### config.mk
export PLATFORM = asap7
export DESIGN_NAME = div_share_ctrl
export DESIGN_NICKNAME = d
export VERILOG_FILES = /design/src/rtl/div_share_ctrl.sv
export SDC_FILE = /design/constraint.sdc
export NUM_CORES = 1
export LEC_CHECK = 0
export ABC_AREA = 1
export BUFFER_PORTS_ARGS = -buffer_cell BUFx2_ASAP7_75t_R
export CAP_MARGIN = 40
export CORE_UTILIZATION = 47
export CORNER = BC
export DETAILED_ROUTE_END_ITERATION = 7
export PLACE_DENSITY_LB_ADDON = 0.12
export SETUP_SLACK_MARGIN = 15.0
export SYNTH_ARGS = -nofsm -noshare
export SYNTH_HDL_FRONTEND = slang
export SYNTH_SLANG_ARGS = --single-unit
### constraint.sdc
# times in ps, capacitances in fF
create_clock -name clk -period 230 [get_ports clk]
set_input_delay 46 -clock clk [delete_from_list [all_inputs] [get_ports clk]]
set_output_delay 46 -clock clk [all_outputs]
set_load 10 [all_outputs]
### src/rtl/div_share_ctrl.sv
// Shares one combinational signed divider between two requesters. Operands are
// registered and held for SETTLE cycles before the quotient is captured.
module div_share_ctrl #(
  parameter int N      = 32,
  parameter int SETTLE = 4
) (
  input  logic         clk,
  input  logic         reset,
  input  logic         req0_valid,
  output logic         req0_ready,
  input  logic [N-1:0] req0_dividend,
  input  logic [N-1:0] req0_divisor,
  output logic         resp0_valid,
  input  logic         resp0_ready,
  output logic [N-1:0] resp0_quotient,
  output logic         resp0_dbz,
  input  logic         req1_valid,
  output logic         req1_ready,
  input  logic [N-1:0] req1_dividend,
  input  logic [N-1:0] req1_divisor,
  output logic         resp1_valid,
  input  logic         resp1_ready,
  output logic [N-1:0] resp1_quotient,
  output logic         resp1_dbz,
  output logic [N-1:0] div_dividend,
  output logic [N-1:0] div_divisor,
  input  logic [N-1:0] div_quotient,
  output logic         busy
);

  localparam int CW = (SETTLE > 1) ? $clog2(SETTLE) : 1;

  typedef enum logic [1:0] {
    ST_IDLE   = 2'd0,
    ST_SETTLE = 2'd1,
    ST_RESP   = 2'd2
  } state_t;

  state_t              state_reg, state_next;
  logic [CW-1:0]       count_reg;
  logic                owner_reg, owner_next;
  logic                last_grant_reg;
  logic [1:0]          req_valid, resp_ready, grant, accept;
  logic [1:0]          resp_valid_reg, resp_valid_next;
  logic                busy_reg, busy_next;
  logic [1:0][N-1:0]   quotient_w;
  logic [1:0]          dbz_w;
  logic                sel_port, sel_zero, settle_done;
  logic [N-1:0]        sel_dividend, sel_divisor;
  logic [N-1:0]        div_dividend_reg, div_divisor_reg;

  assign req_valid  = {req1_valid, req0_valid};
  assign resp_ready = {resp1_ready, resp0_ready};

  // Round-robin on contention: the port that did not win last time goes first.
  always_comb begin
    grant[0] = req_valid[0] & (~req_valid[1] | last_grant_reg);
    grant[1] = req_valid[1] & (~req_valid[0] | ~last_grant_reg);
  end

  assign accept       = (state_reg == ST_IDLE) ? grant : 2'b00;
  assign req0_ready   = accept[0];
  assign req1_ready   = accept[1];
  assign sel_port     = grant[1];
  assign sel_dividend = sel_port ? req1_dividend : req0_dividend;
  assign sel_divisor  = sel_port ? req1_divisor : req0_divisor;
  assign sel_zero     = (sel_divisor == '0);
  assign settle_done  = (state_reg == ST_SETTLE) && (count_reg == '0);

  always_ff @(posedge clk) begin
    if (reset) begin
      state_reg <= ST_IDLE;
    end else begin
      state_reg <= state_next;
    end
  end

  always_comb begin
    state_next = state_reg;
    case (state_reg)
      ST_IDLE: begin
        if (|accept) begin
          state_next = sel_zero ? ST_RESP : ST_SETTLE;
        end
      end
      ST_SETTLE: begin
        if (count_reg == '0) begin
          state_next = ST_RESP;
        end
      end
      ST_RESP: begin
        if (resp_ready[owner_reg]) begin
          state_next = ST_IDLE;
        end
      end
      default: state_next = ST_IDLE;
    endcase
  end

  always_comb begin
    owner_next         = (|accept) ? sel_port : owner_reg;
    busy_next          = (state_next != ST_IDLE);
    resp_valid_next[0] = (state_next == ST_RESP) && !owner_next;
    resp_valid_next[1] = (state_next == ST_RESP) && owner_next;
  end

  // Divider operands move only on an accept, keeping the multicycle path stable.
  always_ff @(posedge clk) begin
    if (reset) begin
      resp_valid_reg   <= 2'b00;
      busy_reg         <= 1'b0;
      owner_reg        <= 1'b0;
      last_grant_reg   <= 1'b1;
      count_reg        <= '0;
      div_dividend_reg <= '0;
      div_divisor_reg  <= '0;
    end else begin
      resp_valid_reg <= resp_valid_next;
      busy_reg       <= busy_next;
      owner_reg      <= owner_next;
      if (|accept) begin
        last_grant_reg   <= sel_port;
        div_dividend_reg <= sel_dividend;
        div_divisor_reg  <= sel_divisor;
        count_reg        <= CW'(SETTLE - 1);
      end else if ((state_reg == ST_SETTLE) && (count_reg != '0)) begin
        count_reg <= count_reg - CW'(1);
      end
    end
  end

  genvar gi;
  generate
    for (gi = 0; gi < 2; gi++) begin : g_port
      logic [N-1:0] quotient_reg;
      logic         dbz_reg;

      // A zero divisor answers immediately; the divider output is never looked at.
      always_ff @(posedge clk) begin
        if (reset) begin
          quotient_reg <= '0;
          dbz_reg      <= 1'b0;
        end else if (accept[gi] && sel_zero) begin
          quotient_reg <= '0;
          dbz_reg      <= 1'b1;
        end else if (settle_done && (owner_reg == 1'(gi))) begin
          quotient_reg <= div_quotient;
          dbz_reg      <= 1'b0;
        end
      end

      assign quotient_w[gi] = quotient_reg;
      assign dbz_w[gi]      = dbz_reg;
    end
  endgenerate

  assign resp0_valid    = resp_valid_reg[0];
  assign resp1_valid    = resp_valid_reg[1];
  assign resp0_quotient = quotient_w[0];
  assign resp1_quotient = quotient_w[1];
  assign resp0_dbz      = dbz_w[0];
  assign resp1_dbz      = dbz_w[1];
  assign div_dividend   = div_dividend_reg;
  assign div_divisor    = div_divisor_reg;
  assign busy           = busy_reg;

endmodule

==> qor.yml <==
hp-start: "reset"
synth_area_sq_um: 108.0
ir_drop_uv: 7463
p_leak_nw: 95.02
numCtsBuffers: 17
cts.path.max_buffers: 2
r2r-start: "last_grant_reg$_SDFFE_PP1P_"
cts_sinks: 139
grt-ovfl-total: 0
period_minus_slack_ps: 258.6
r2r_cells: 13
dr_total_vias: 8501
antenna_cells: 0
crit_path_frequent_cell: "NAND2x2"
start_util_pct: 48.10
synth-seq-area-share_pct: 37.53
final_core_util_pct: 63.81
end_kind: "register"
synth_nets: 1081
pwr_density_cell_nw_per_um2: 23680
drc_errors: 0
synth_top_area_share_pct: 37.53
grt_pass1_wl_mm: 3.882
syn_inst: 915
ys_seq_elements: 139
postRouteAntennaNets: 0
hpwl_mm: 1.889
synth_top_area_cell: "DFFHQNx1"
dr.pass1.iters: 4
cap_violations: 0
place.gp.congestion: 0.5378
r2r_end: "resp0_quotient[2]$_SDFFE_PP0P_"
globalRouteTotalUtil_pct: 10.03
portBuffers: 300
dp.cells: 1299
hold_depth: 2
cts_hold_buffers: 0
drive_above_1_share_pct: 51.45
layout_setup_ws_ps: -28.57
fin_cells: 1354
crit_family: "simple AND/OR/NAND/NOR gates"
cts_tree: "built"
required_ps: 281
hold_path_end: "busy$_SDFF_PP0_"
cts_root_buf: "BUFx4"
slew_headroom_pct: 56.38
failed_checks: "setup timing"
synth.area.top_cells: "DFFHQNx1 (38%), INVx1 (7.5%), NOR2x1 (7.0%)"
synthAdderAreaFrac_pct: 0
clock_latency_ps: 61
reg2reg_slack_ps: -29
crit_buf_inv: 3
slowest_delay_ps: 41
run_status: "finished, violations left"
final_net_count: 1397
areaGrowthSynthToFinish_pct: 32.64
num_io_pins: 301
drtIter0Drc: 220
ys_types: 22
hold_class: "in -> reg"
path_max_fanout: 18
yosys.area_share.simple_pct: 28.66
cts.clk_slew.worst_paths_ps: 12
die_area_sq_um: 294.4
timing.setup.tns_ps: -1692
core_area_sq_um: 224.5
fp.dieH_um: 17.16
syn_area_per_cell_sq_um: 0.1180
wl_mm: 2.524
synth_xor_area_share_pct: 0
rows: 55
fp.dieW_um: 17.16
grt_pass1_vias: 8026
wl_per_cell_um: 1.864
slowest_stage: "DFFHQNx1"
drt-vias-per-instance: 6.278
worstMarginPinSlew_ps: 139.6
slew_violations: 0
power_mw: 3.393
min_period_over_period_pct: 112.4
crit_arrival_ps: 310
synth_comb_area_leader: "simple AND/OR/NAND/NOR gates"
ys_warn_count: 1
synth-compound-area-share_pct: 20.87
dp_worst_setup_slack_ps: -44.16
path_cells: "BUFx3, OAI21x1, BUFx6f, NAND2x1, NAND2x2, NOR2x2, NAND2x2, NOR2x2, NAND2x2, NOR2x2, NAND2x2, BUFx6f, AND3x2"
cp-start-kind: "register"
setup_viol: 71
worst-setup-path-type: "reg -> reg"
finalHoldViolCount: 0
fin_skew_ps: 3.326
max_freq_mhz: 3867
grt_max_degree: 68
h-tree-depth: 4
rsz0062_at_grt: "yes"
-- worst max path at each step --
stage	start	end	slack (ps)	cells past startpoint
finish	last_grant_reg$_SDFFE_PP1P_	resp0_quotient[2]$_SDFFE_PP0P_	-29	13
global route	last_grant_reg$_SDFFE_PP1P_	resp0_quotient[2]$_SDFFE_PP0P_	-38	13
CTS	last_grant_reg$_SDFFE_PP1P_	resp0_quotient[2]$_SDFFE_PP0P_	-25	13
detailed placement	req0_valid	resp0_quotient[7]$_SDFFE_PP0P_	-44	14
global placement	req0_valid	resp1_quotient[6]$_SDFFE_PP0P_	-42	14
floorplan	last_grant_reg$_SDFFE_PP1P_	resp0_quotient[22]$_SDFFE_PP0P_	-18	14
-- kinds of logic (layout without fill, tap and decap cells) --
kind of cell,after synthesis,after routing
compound gates,210,210
buf+inv,252,581
flops,139,139
simple gates,314,314
-- metal layers --
metal / wire length (um) / track usage [%]
M7: 0 / 0
M3: 1088 / 17.59
M6: 0 / 0
M4: 247 / 4.604
M2: 985 / 22.33
M5: 204 / 5.182
-- placed cells by master (no fill, tap or decap), types with 2 or more instances in the layout --
master and n:
AND2x2 33, AND3x1 9, AND3x2 57, AO21x1 66
AO221x1 33, AOI21x1 7, BUFx10 16, BUFx12f 6
BUFx2 299, BUFx24 4, BUFx3 25, BUFx4f 5
BUFx6f 29, CKINVDCx5p33 3, DFFHQNx1 139, INVx1 180
INVx2 4, INVx3 3, INVx5 2, NAND2x1 80
NAND2x2 33, NOR2x1 85, NOR2x2 13, NOR3x1 2
OA211x2 33, OA21x2 68, OAI21x1 3
-- worst reg2reg max path, stage delays in order (launching register included) --
cell and delay [ps]:
DFFHQNx1 41, BUFx3 18, OAI21x1 19, BUFx6f 24
NAND2x1 15, NAND2x2 14, NOR2x2 10, NAND2x2 13
NOR2x2 9, NAND2x2 11, NOR2x2 13, NAND2x2 15
BUFx6f 18, AND3x2 27
-- repair_timing --
action,CTS,global route
setup buffers,7,9
cloned,0,7
resized for setup,10,38
endpoints found under the setup margin,105,105
pin swaps,16,53
-- cell usage after synthesis --
library cell and number:
NOR2x1 86, OA21x2 68, NAND2x2 29, OA211x2 33, AND3x2 57, BUFx12f 2, NOR3x1 2, AND3x1 9
AND3x4 1, AO21x1 66, AO221x1 33, INVx1 184, DFFHQNx1 139, BUFx3 3, BUFx2 53, BUFx6f 8
NAND2x1 84, NOR2x2 12, INVx2 2, AND2x2 34, OAI21x1 3, AOI21x1 7
-- where the power goes --
group          leakage [nW]  switching [mW]  internal [mW]
logic                  66.6           0.722          0.465
registers              22.6          0.0311           1.07
clock network          5.88           0.424          0.680
-- metrics by stage --
stage | hold WS [ps] | area [sq um]
5_1_grt | 6.958 | 143.3
3_3_place_gp | 45.93 | 132.1
6_report | 9.577 | 143.3
3_5_place_dp | 45.93 | 132.1
2_1_floorplan | 47.17 | 108.3
4_1_cts | 7.229 | 140.3
-- area by class of cell --
type,instances,area (sq um)
fill,1335,81.27
multi-input combinational,524,53.84
sequential,139,40.53
timing repair buffer,363,30.30
inverter,186,8.340
clock buffer,22,5.190
tap,110,3.208
clock inverter,10,1.852
Note: power is estimated with default switching activity, not from simulation.
